$ cat config.mk
export PLATFORM = ihp-sg13g2
export DESIGN_NAME = edge_capture_unit
export DESIGN_NICKNAME = d
export VERILOG_FILES = /design/src/rtl/edge_capture_unit.sv
export SDC_FILE = /design/constraint.sdc
export NUM_CORES = 1
export LEC_CHECK = 0
export BUFFER_PORTS_ARGS = -buffer_cell sg13g2_buf_2
export CAP_MARGIN = 20
export CORE_MARGIN = 30
export CORE_UTILIZATION = 65
export CTS_CLUSTER_SIZE = 7
export DETAILED_ROUTE_END_ITERATION = 7
export GPL_TIMING_DRIVEN = 1
export PLACE_DENSITY_LB_ADDON = 0.08
export SYNTH_ARGS = -nofsm -noshare
export SYNTH_HDL_FRONTEND = slang
export SYNTH_SLANG_ARGS = --single-unit
$ cat constraint.sdc
create_clock -name clk -period 1.8 [get_ports clk]
set_input_delay 0.09 -clock clk [delete_from_list [all_inputs] [get_ports clk]]
set_output_delay 0.09 -clock clk [all_outputs]
set_load 0.02 [all_outputs]
$ cat src/rtl/edge_capture_unit.sv
// Edge capture unit: per-channel edge detection with a shared detection mode,
// one-cycle edge pulses, sticky edge flags and saturating per-channel edge
// counters, one of which is selected onto the count output.
module edge_capture_unit #(
    parameter int WIDTH = 8,
    parameter int CNT_W = 8,
    parameter int SEL_W = 3
) (
    input  logic             clk,
    input  logic             rst_n,
    input  logic [WIDTH-1:0] in,
    input  logic [1:0]       mode,
    input  logic             clr,
    input  logic [SEL_W-1:0] ch_sel,
    output logic [WIDTH-1:0] edge_out,
    output logic [WIDTH-1:0] sticky,
    output logic [CNT_W-1:0] count,
    output logic             any_event
);

    localparam logic [1:0] MODE_RISE = 2'b00;
    localparam logic [1:0] MODE_FALL = 2'b01;
    localparam logic [1:0] MODE_BOTH = 2'b10;

    localparam logic [CNT_W-1:0] CNT_MAX = '1;
    localparam logic [CNT_W-1:0] CNT_ONE = CNT_W'(1);

    logic [WIDTH-1:0] prev;
    logic             primed;
    logic [WIDTH-1:0] rise;
    logic [WIDTH-1:0] fall;
    logic [WIDTH-1:0] edge_next;
    logic [CNT_W-1:0] counter [WIDTH];

    // Select which transitions are reported this clock; nothing before priming.
    always_comb begin
        // NOTE: every always_comb output gets a default first so no path leaves it unassigned and infers a latch.
        edge_next = '0;
        rise      = in & ~prev;
        fall      = ~in & prev;
        if (primed) begin
            case (mode)
                MODE_RISE: edge_next = rise;
                MODE_FALL: edge_next = fall;
                MODE_BOTH: edge_next = rise | fall;
                default:   edge_next = '0;
            endcase
        end
    end

    // Track the previous input level, prime after reset, register the pulses.
    // prev keeps following in even while detection is disabled, so re-enabling
    // never reports a stale transition; clr deliberately does not touch these.
    always_ff @(posedge clk or negedge rst_n) begin
        if (!rst_n) begin
            prev     <= '0;
            primed   <= 1'b0;
            edge_out <= '0;
        end else begin
            // NOTE: sequential state uses non-blocking assignments so every register sees pre-edge values.
            prev     <= in;
            primed   <= 1'b1;
            edge_out <= edge_next;
        end
    end

    // Latch edges into sticky flags and saturating counters; clr wins over an edge.
    always_ff @(posedge clk or negedge rst_n) begin
        if (!rst_n) begin
            sticky <= '0;
            // NOTE: the counter array is small and must read zero during reset, so it is reset like any register rather than left as uninitialised storage.
            for (int i = 0; i < WIDTH; i++) begin
                counter[i] <= '0;
            end
        end else if (clr) begin
            sticky <= '0;
            for (int i = 0; i < WIDTH; i++) begin
                counter[i] <= '0;
            end
        end else begin
            sticky <= sticky | edge_next;
            for (int i = 0; i < WIDTH; i++) begin
                if (edge_next[i] && (counter[i] != CNT_MAX)) begin
                    counter[i] <= counter[i] + CNT_ONE;
                end
            end
        end
    end

    // Drive the selected channel's counter; out-of-range selections read zero.
    always_comb begin
        count = '0;
        for (int i = 0; i < WIDTH; i++) begin
            if (ch_sel == SEL_W'(i)) begin
                count = counter[i];
            end
        end
    end

    assign any_event = |edge_out;

endmodule

== After elaboration in Yosys (flattened, before gate mapping) ==
Cells that the tools add are included.
Storage, ports and cells
  register bits after elaboration: 89
  logic and storage cells: 82
  input port bits: 16
  output and inout port bits: 25
Operators by class
  equal/unequal tests: 17
  $add $sub $neg: 8
  multiplexer cells: 20
  reduce and logical (&&, ||, !) cells: 19
  bitwise gates (word level): 6
Operator list (number)
  8-bit two-way mux: 18
  8-bit by 1-bit adder with 8-bit output, second input constant: 8
  64-bit two-way mux: 1
  8-bit != test, second input constant: 8
  8-bit one-hot mux with 3 select lines: 1
  8-bit bitwise AND: 2
  8-bit inverter: 2
  8-bit bitwise OR: 2
  2-bit nonzero test: 8
  3-bit equality test, second input constant: 4
  1-bit logical AND: 8
  8-bit OR reduction: 1
  3-bit by 2-bit equality test with 1-bit output, second input constant: 2
  3-bit by 1-bit equality test with 1-bit output, second input constant: 1
  3-bit logical NOT: 1
  2-bit by 1-bit equality test with 1-bit output, second input constant: 1
  2-bit equality test, second input constant: 1
  2-bit logical NOT: 1

== Depth between registers and ports, before layout ==
Gate-level depths: netlist of run 1.
  depth after elaboration: 9
  mapped depth: 8
  mapped depth without buffers: 5

== Least setup slack after synthesis of run 1 ==
Ideal clock, no wire load.
  kind: flip-flop to flip-flop
  start point: register counter[16] in the netlist's numbering
  end point: register counter[18] in the netlist's numbering
  required time: 1678 ps
  slack: 652 ps
  setup time: 122 ps
  data arrival time: 1026 ps
  period minus slack after synthesis: 1148 ps
  stages on the path, launching flop included: 9
  buffers on the path: 3
  cell sequence: dfrbpq_1 buf_2 and3_1 buf_2 and4_1 a221oi_1 buf_2 nand3_1 mux2_1
Between the ends
  word-level cells in the longest chain between the ends: 3
  elaborated cells between the ends (all ways): 6
  classes of those cells: add/sub (1); eq/ne (1); mux (2); reduce/logical (2)
RTL lines
  from (decl): line 33  | logic [CNT_W-1:0] counter [WIDTH];
  from (signal, indexed assignment): line 84  | counter[i] <= counter[i] + CNT_ONE;
  8-bit by 1-bit adder with 8-bit output / 8-bit != test (equally long branches): line 84, 83
  8-bit two-way mux / 1-bit logical AND (equally long branches): line 83  | if (edge_next[i] && (counter[i] != CNT_MAX)) begin
  64-bit two-way mux / 2-bit nonzero test (equally long branches)
Parallel ways exist; a longest one is shown, timed or not. The select of a mux whose other input is x is not followed.
A chain may end at the register's enable or synchronous reset.

== Final worst setup path of run 1 ==
  start point: input port in[6]
  end point: register counter[11] in the netlist's numbering
Between the ends
  word-level cells in the longest chain between the ends: 7
  elaborated cells between the ends (all ways): 8
  classes of those cells: mux (2); bitwise (4); reduce/logical (2)
RTL lines
  from (decl): line 11  | input logic [WIDTH-1:0] in,
  8-bit inverter: line 40  | fall = ~in & prev;
  8-bit bitwise AND: line 40
  8-bit bitwise OR: line 45  | MODE_BOTH: edge_next = rise | fall;
  8-bit one-hot mux with 3 select lines (*): line 42  | case (mode)
  8-bit two-way mux (*): line 41  | if (primed) begin
  1-bit logical AND (*): line 83
  2-bit nonzero test (no source line) (*)
Mark *: on every way between the ends. The rest lies on a longest branch, timed or not.

==> flow_summary.toml, run 1 <==
[yosys]
synthFlopType = "dfrbpq_1"
netlist_top_cells_count = "89 x dfrbpq_1, 63 x nor2_1, 47 x a21oi_1, 34 x nand3_1, 33 x nor3_1"
yosys_register_bits = 89
yosys_warnings = 1
synthMostInstantiatedCell = "dfrbpq_1"
yosys.area.top_type_share = 0.480
synthTopCellsByArea = "dfrbpq_1 48%, nor2_1 5.0%, a21oi_1 4.7%"
netlist_area_mm2 = 0.00908
synth_nets = 572
syn_area_per_cell_um2 = 16.3
yosysTopAreaCell = "dfrbpq_1"
synth.distinct_cells = 32
yosysSeqAreaShare = 0.480
syn-instance-count = 556

[power_and_ir_drop]
p_int_w = 0.00350
p_per_area_mw_per_mm2 = 421
p_seq_frac = 0.651
power.switching_w = 0.000702
vdd_drop_max_mv = 8.23
power_frac_clock = 0.284
p_leak_nw = 290
swShare = 0.167
p_comb_frac = 0.065

[cts]
cts.clk_slew.worst_paths_ns = 0.04
cts_sinks = 89
clk_path_buf_depth = 2
insertion_delay_ns = 0.34
postCtsSetupRepairBufs = 0
cts_hold_buf = 10
numCtsBuffers = 17
cts_tree = "built"
cts_resized = 0
htreeDepth = 4
root_buffer = "buf_4"

[outcome]
violations = "fanout limit"
status = "finished, violations left"

[global_route]
antenna_found_initial = 0
grtUsageTotal = 0.0766
grt_overflow = 0
grt_max_degree = 17
grt_pass1_vias = 4273
grt_pass1_wl_um = 28100

[layout]
drive_gt1_frac = 0.106
n_antenna_cell = 0
nNetsFinal = 644
register_area_mm2 = 0.00436
area_growth_pct = 10.1
multi_input_area_mm2 = 0.00418
fill_cells = 620
final_core_util = 0.726

[floorplan]
core_mm2 = 0.0138
fp.dieArea_mm2 = 0.0318
tap_cells = 0
die_h_um = 178
pin_count = 41
fp.dieW_um = 178
start_util = 0.659
row_count = 31

[setup_path]
critPathArrivalTime_ns = 1.59
worstPathRequired_ns = 2.02
r2r-end = "counter[11]"
worstSetupEndpointType = "flop"
critPathLaunchType = "input pin"
cp_max_fo = 5
critical_path_class = "input pin to flop"
reg2reg_depth = 5
timing.rr.start = "primed"
reg2reg_slack_ns = 0.44

[routing]
drtIter0Drc = 293
num_vias = 4402
route.detailed.drc = 0
wirelength_um = 17600
via_per_inst = 6.95
wl_per_cell_um = 27.9
dr.pass1.iters = 5
ant_nets = 0

[sta]
slew_violations = 0
setup_tns_ns = 0
finalCritPeriodShare = 0.763
finalWorstPathRequiredPeriod_ns = 1.37
drv_fanout = 1
finalSetupViolCount = 0
hold_viol = 0
tightest_slew_ns = 0.478
clock_skew_ns = 0.00491
fmax_ghz = 0.728
rsz0062_at_grt = "false"
whs_ns = 0.116
maxSlewHeadroom = 0.809

[hold_path]
min_from = "mode[0]"
whs_path_depth = 4
hold_class = "input pin to flop"
whs_endpoint = "counter[20]"

[placement]
numPortBuffers = 40
dpl.hpwl_um = 13800
place.gp.congestion = 0.471

[run]
cap_violations = 0
cell usage in the layout, fill, tap and decap left out, drive strengths merged, types with 18 or more instances in the layout:
master,instances
a21oi,52
nand2,29
buf,103
a221oi,18
nand3,34
inv,35
mux2,21
nor2,63
nor2b,23
dfrbpq,89
and4,20
nor3,33
flip-flops by register name, summed over array words and instances, names as in the netlist:
register	flops
counter	64
sticky	8
edge_out	8
primed	1
prev	8
power by group through the flow:
stage          combinational [W]  clock (W)  sequential [W]
2_1_floorplan           0.000153          0         0.00277
3_3_place_gp            0.000252          0         0.00277
3_5_place_dp            0.000259          0         0.00277
4_1_cts                 0.000273    0.00121         0.00274
5_1_grt                 0.000299    0.00128         0.00274
6_report                0.000273    0.00119         0.00274
final cells by class:
class	count	share of cell area
flip-flops and latches	89	0.436
multi-input cells	395	0.418
repair buffers	96	0.0866
clock buffers	17	0.0392
inverters	28	0.0152
clock inverters	7	0.00381
tie cells	1	0.000726
critical path, stage by stage:
cell and delay [ns]:
dlygate4sd3_1 0.36, buf_2 0.09, nand3b_1 0.10, a21o_1 0.14, a221oi_1 0.43, nand4_1 0.21, mux2_1 0.16
worst max path at each step:
stage | startpoint | endpoint | slack, ns
CTS | primed | counter[11] | 0.47
finish | in[6] | counter[11] | 0.43
global route | in[6] | counter[11] | 0.35
detailed placement | mode[0] | counter[11] | 0.35
global placement | mode[0] | counter[11] | 0.35
floorplan | counter[16] | counter[18] | 0.65
stage by stage:
stage          power [W]  cell area, um^2  setup slack [ns]  instances
5_1_grt          0.00431            10000             0.348        633
3_3_place_gp     0.00302             9410             0.355        599
3_5_place_dp     0.00303             9410             0.354        599
2_1_floorplan    0.00292             9080             0.652        556
4_1_cts          0.00422            10000             0.474        633
6_report         0.00420            10000             0.427        633
layer usage:
layer | up-vias | routed length [um] | track usage
Metal1 | 2199 | - | -
Metal2 | 2017 | 9530 | 0.207
Metal3 | 180 | 7160 | 0.110
Metal4 | 6 | 941 | 0.000989
Metal5 | - | 12 | 0
cells by family (layout without fill, tap and decap cells):
kind of cell | after synthesis | after routing | synth area share
compound gates | 109 | 109 | 0.131
flops | 89 | 89 | 0.480
other cells | 1 | 1 | 0.000799
simple gates | 253 | 253 | 0.259
buf+inv | 71 | 148 | 0.0583
mux | 25 | 25 | 0.0587
xor+xnor | 8 | 8 | 0.0128
Note: power is estimated with default switching activity, not from simulation.
==> run 2, diff against run 1 <==
ABC_AREA = 1   (was not set)
CORE_UTILIZATION = 60   (was 65)
clock period = 1.29 ns   (was 1.8 ns; I/O delays follow)
==> flow_summary.toml, run 2 <==
[placement]
place.gp.congestion = 0.494
numPortBuffers = 40
pre_cts_ws_ns = -0.00635
dpl.hpwl_um = 14500

[routing]
num_vias = 4734
wirelength_um = 18800
ant_nets = 0
dr_wl_metal3_um = 8290
dr.pass1.iters = 6
wl_per_cell_um = 24.8
route.detailed.drc = 0
metal4_length_um = 1230
via_per_inst = 6.25
drtIter0Drc = 304
drt-metal2-wl_um = 9290

[yosys]
synthFlopType = "dfrbpq_1"
yosys.area.top_type_share = 0.490
yosysSeqAreaShare = 0.490
yosys_register_bits = 89
synthTopCellsByArea = "dfrbpq_1 49%, nand2_1 10%, nand3_1 6.6%"
yosys_warnings = 1
synth.distinct_cells = 26
syn_area_per_cell_um2 = 14.3
synthMostInstantiatedCell = "nand2_1"
syn-instance-count = 622
yosysTopAreaCell = "dfrbpq_1"
netlist_top_cells_count = "124 x nand2_1, 89 x dfrbpq_1, 74 x nor2_1, 65 x nand3_1, 59 x inv_1"
netlist_area_mm2 = 0.00890
synth_nets = 638

[layout]
fill_cells = 749
area_growth_pct = 15.3
largest_reg_flops = 64
nNetsFinal = 769
drive_gt1_frac = 0.135
n_antenna_cell = 0
register_area_mm2 = 0.00436
largest_register = "counter"
multi_input_area_mm2 = 0.00395
mostFrequentLayoutCells = "124 x nand2_1, 87 x dfrbpq_1, 74 x nor2_1"
final_common_cell = "nand2_1"

[setup_path]
critPathArrivalTime_ns = 1.43
cp_max_fo = 8
timing.rr.start = "counter[34]"
r2r-end = "counter[34]"
cp_top_family = "simple AND/OR/NAND/NOR gates"
crit_end = "counter[34]"
slowest_stage = "dfrbpq_1"
reg2reg_depth = 8
crit_cells = 8
worstPathCellList = "nand3_1 -> nor3_2 -> nand4_1 -> buf_2 -> nand2_2 -> nand2_2 -> nand2_1 -> nand2_1"
cp.buffers_inverters = 1
reg2reg_slack_ns = 0.08
cp-startpoint = "counter[34]"
critical_path_class = "flop to flop"
critPathLaunchType = "flop"
slowest_delay_ns = 0.22
worstPathRequired_ns = 1.51
worstSetupEndpointType = "flop"

[floorplan]
fp.dieArea_mm2 = 0.0330
start_util = 0.606
fp.dieW_um = 182
tap_cells = 0
die_h_um = 182
pin_count = 41
row_count = 32
core_mm2 = 0.0147

[sta]
maxSlewHeadroom = 0.802
hold_viol = 0
drv_fanout = 1
clock_skew_ns = 0.00709
finalWorstSetupSlack_ns = 0.0782
finalSetupViolCount = 0
slew_violations = 0
tightest_slew_ns = 0.497
finalCritPeriodShare = 0.939
finalWorstPathRequiredPeriod_ns = 1.21
setup_tns_ns = 0
fmax_ghz = 0.825
rsz0062_at_grt = "true"

[global_route]
grtUsageTotal = 0.0767
grt_max_degree = 17
antenna_found_initial = 0
grt_pass1_wl_um = 29500
grt_overflow = 0
grt_pass1_vias = 4535

[cts]
clk_path_buf_depth = 2
insertion_delay_ns = 0.34
cts.clk_slew.worst_paths_ns = 0.04
htreeDepth = 4
numCtsBuffers = 17
cts_sinks = 89
root_buffer = "buf_4"
cts_tree = "built"

[run]
cap_violations = 0

[power_and_ir_drop]
p_int_w = 0.00489
p_per_area_mw_per_mm2 = 575
vdd_drop_max_mv = 23.5
power.switching_w = 0.00101
power_frac_clock = 0.283
swShare = 0.171
power_w = 0.00590
p_seq_frac = 0.651
p_comb_frac = 0.065
p_leak_nw = 323

[hold_path]
hold_class = "input pin to asynchronous set/reset pin"

[outcome]
violations = "fanout limit"
status = "finished, violations left"
run 2: cell type report:
class | instances | share of cell area
clock inverter | 7 | 0.00371
clock buffer | 17 | 0.0382
multi-input combinational | 448 | 0.385
sequential | 89 | 0.425
inverter | 61 | 0.0327
tie | 1 | 0.000707
timing repair buffer | 135 | 0.114
run 2: logic make-up (layout without fill, tap and decap cells):
kind of cell    after synthesis  after routing  synth area share
simple gates                381            381             0.363
flops                        89             89             0.490
buf+inv                      84            220            0.0665
compound gates               61             61            0.0698
xor+xnor                      6              6           0.00979
other cells                   1              1          0.000816
run 2: power groups by stage:
stage	clock network [W]	registers, W	logic, W
floorplan	0	0.00389	0.000191
global route	0.00179	0.00384	0.000426
finish	0.00167	0.00384	0.000385
detailed placement	0	0.00388	0.000364
CTS	0.00170	0.00384	0.000383
global placement	0	0.00388	0.000357
run 2: worst min-delay path by stage:
stage,to,depth (start not counted),start
finish,counter[29],2,rst_n
global route,edge_out[3],4,mode[0]
CTS,counter[29],2,rst_n
detailed placement,prev[1],1,in[1]
global placement,prev[6],1,in[6]
floorplan,prev[0],0,in[0]
run 2: routing by layer:
| metal | share of wire | up-vias | GRT usage |
|---|---|---|---|
| Metal2 | 0.49 | 2115 | 0.193 |
| Metal5 | 0.000053 | - | 0 |
| Metal4 | 0.065 | 2 | 0.00146 |
| Metal1 | - | 2422 | - |
| Metal3 | 0.44 | 195 | 0.120 |
run 2: what timing repair did:
| item | 4_1_cts | 5_1_grt |
|---|---|---|
| setup buffers | 1 | 11 |
| hold endpoints to repair | 10 | 0 |
| hold buffers | 9 | 0 |
| cloned | 0 | 0 |
| setup endpoints to repair | 6 | 24 |
| pin swaps | 1 | 8 |
| gates resized for setup | 0 | 4 |
run 2: per-stage QoR:
stage	utilization	instances	hold slack [ns]	area, um^2
2_1_floorplan	-	622	0.0967	8900
3_3_place_gp	0.652	713	0.163	9570
3_5_place_dp	0.652	713	0.163	9570
4_1_cts	0.692	747	0.0693	10200
5_1_grt	0.699	758	0.0697	10300
6_report	0.699	758	0.0665	10300
==> run 3, diff against run 2 <==
GPL_TIMING_DRIVEN = 0   (was 1)
==> flow_summary.toml, run 3 (synthesized netlist as in run 2, its figures left out) <==
[cts]
numCtsBuffers = 17
clk_path_buf_depth = 2
cts_sinks = 89
cts.clk_slew.worst_paths_ns = 0.04
insertion_delay_ns = 0.34
root_buffer = "buf_4"
cts_tree = "built"
htreeDepth = 4

[global_route]
use_metal2 = 0.202
grt_overflow = 0
antenna_found_initial = 0
grt_max_degree = 17
grt_pass1_wl_um = 31000
grtUsageTotal = 0.0804
gr-max-usage-layer = "Metal2"
grtUsagemetal3 = 0.126
grt_pass1_vias = 4515
grtUsagemetal4 = 0.00252

[sta]
tightest_slew_ns = 0.531
fmax_ghz = 0.810
setup_tns_ns = 0
finalWorstPathRequiredPeriod_ns = 1.23
finalSetupViolCount = 0
slew_violations = 0
drv_fanout = 1
whs_ns = 0.0489
hold_viol = 0
finalWorstSetupSlack_ns = 0.0551
maxSlewHeadroom = 0.788
clock_skew_ns = 0.00422
finalCritPeriodShare = 0.957

[outcome]
violations = "fanout limit"
status = "finished, violations left"

[setup_path]
slowest_delay_ns = 0.19
slowest_stage = "dfrbpq_1"
critical_path_class = "flop to flop"
critPathArrivalTime_ns = 1.45
critPathLaunchType = "flop"
cp.buffers_inverters = 2
cp_top_family = "simple AND/OR/NAND/NOR gates"
r2r-end = "counter[28]"
worstSetupEndpointType = "flop"
timing.rr.start = "counter[24]"
cp_max_fo = 7
worstPathRequired_ns = 1.51
reg2reg_depth = 8
reg2reg_slack_ns = 0.06
worstPathCellList = "buf_8 -> nand3_1 -> nor3_2 -> nand4_1 -> nand2_2 -> buf_1 -> nand3_1 -> nand2_1"
crit_top_cell = "nand3_1"

[placement]
numPortBuffers = 37
dpl.hpwl_um = 15400
dp_cells = 688
place.gp.congestion = 0.503
pre_cts_ws_ns = -0.114

[power_and_ir_drop]
vdd_drop_max_mv = 8.41
p_per_area_mw_per_mm2 = 566
p_leak_nw = 317

[hold_path]
whs_path_depth = 4
whs_endpoint = "edge_out[7]"
min_from = "mode[0]"
hold_class = "input pin to flop"

[routing]
ant_nets = 0
drtIter0Drc = 377
wirelength_um = 20700
via_per_inst = 6.43
num_vias = 5010
dr.pass1.iters = 4
wl_per_cell_um = 26.6
route.detailed.drc = 0

[layout]
mostFrequentLayoutCells = "120 x nand2_1, 99 x buf_1, 75 x dfrbpq_1"
n_antenna_cell = 0
nNetsFinal = 790
stdcell_count = 779
largest_reg_flops = 64
final_common_cell = "nand2_1"
drive_gt1_frac = 0.146
largest_register = "counter"
area_growth_pct = 18.1

[run]
cap_violations = 0

[floorplan]
core_mm2 = 0.0147
start_util = 0.606
tap_cells = 0
row_count = 32
pin_count = 41
fp.dieArea_mm2 = 0.0330
fp.dieW_um = 182
die_h_um = 182
==> run 3: changes by cell type in the layout (fill, tap and decap cells not counted), sizes merged <==
cell | before | now
dlygate4sd3 | 9 | 10
buf | 143 | 163
==> run 3: layout make-up <==
cell class / instances / area (um^2)
Sequential cell: 89 / 4390
Fill cell: 714 / 4180
Multi-Input combinational cell: 448 / 3980
Timing Repair Buffer: 135 / 1140
Clock buffer: 17 / 392
Inverter: 61 / 336
Buffer: 21 / 225
Clock inverter: 7 / 38.1
Tie cell: 1 / 7.26
==> run 3: worst min-delay path, cell delays in order <==
cell,delay [ns]
buf_8,0.06
inv_1,0.04
nand3_1,0.05
a21oi_2,0.12
==> run 3: layer usage <==
layer   wire length [um]  part of all wire
Metal5                15           0.00073
Metal4              1470             0.071
Metal3              9010              0.44
Metal2             10200              0.49
==> run 3: power breakdown <==
part / switching, W / internal (W) / total [W]
registers: 0.0000385 / 0.00381 / 0.00385
clock network: 0.000734 / 0.000952 / 0.00169
logic: 0.000269 / 0.000145 / 0.000414
total: 0.00104 / 0.00491 / 0.00595
==> run 3: worst max-delay path by stage <==
stage                      startpoint           to  depth (start not counted)
final                     counter[24]  counter[28]                          8
after global routing      counter[24]  counter[27]                          8
after CTS                  counter[8]  counter[11]                          9
after floorplan           counter[49]  counter[53]                          8
after detailed placement      mode[0]  counter[13]                         10
after global placement          rst_n   counter[3]                          1
==> run 3: repair_timing <==
action,4_1_cts,5_1_grt
setup buffers,2,57
endpoints found under the setup margin,22,53
resized for setup,2,21
hold buffers,10,0
pin swaps,2,22
hold endpoints to repair,11,0
gates cloned,0,0
==> run 3: per-stage QoR <==
step                utilization  total power [W]  instance area (um^2)
floorplan                     -          0.00408                  8900
finish                    0.715          0.00595                 10500
global placement          0.629          0.00423                  9230
CTS                       0.685          0.00594                 10100
global route              0.715          0.00609                 10500
detailed placement        0.643          0.00426                  9440
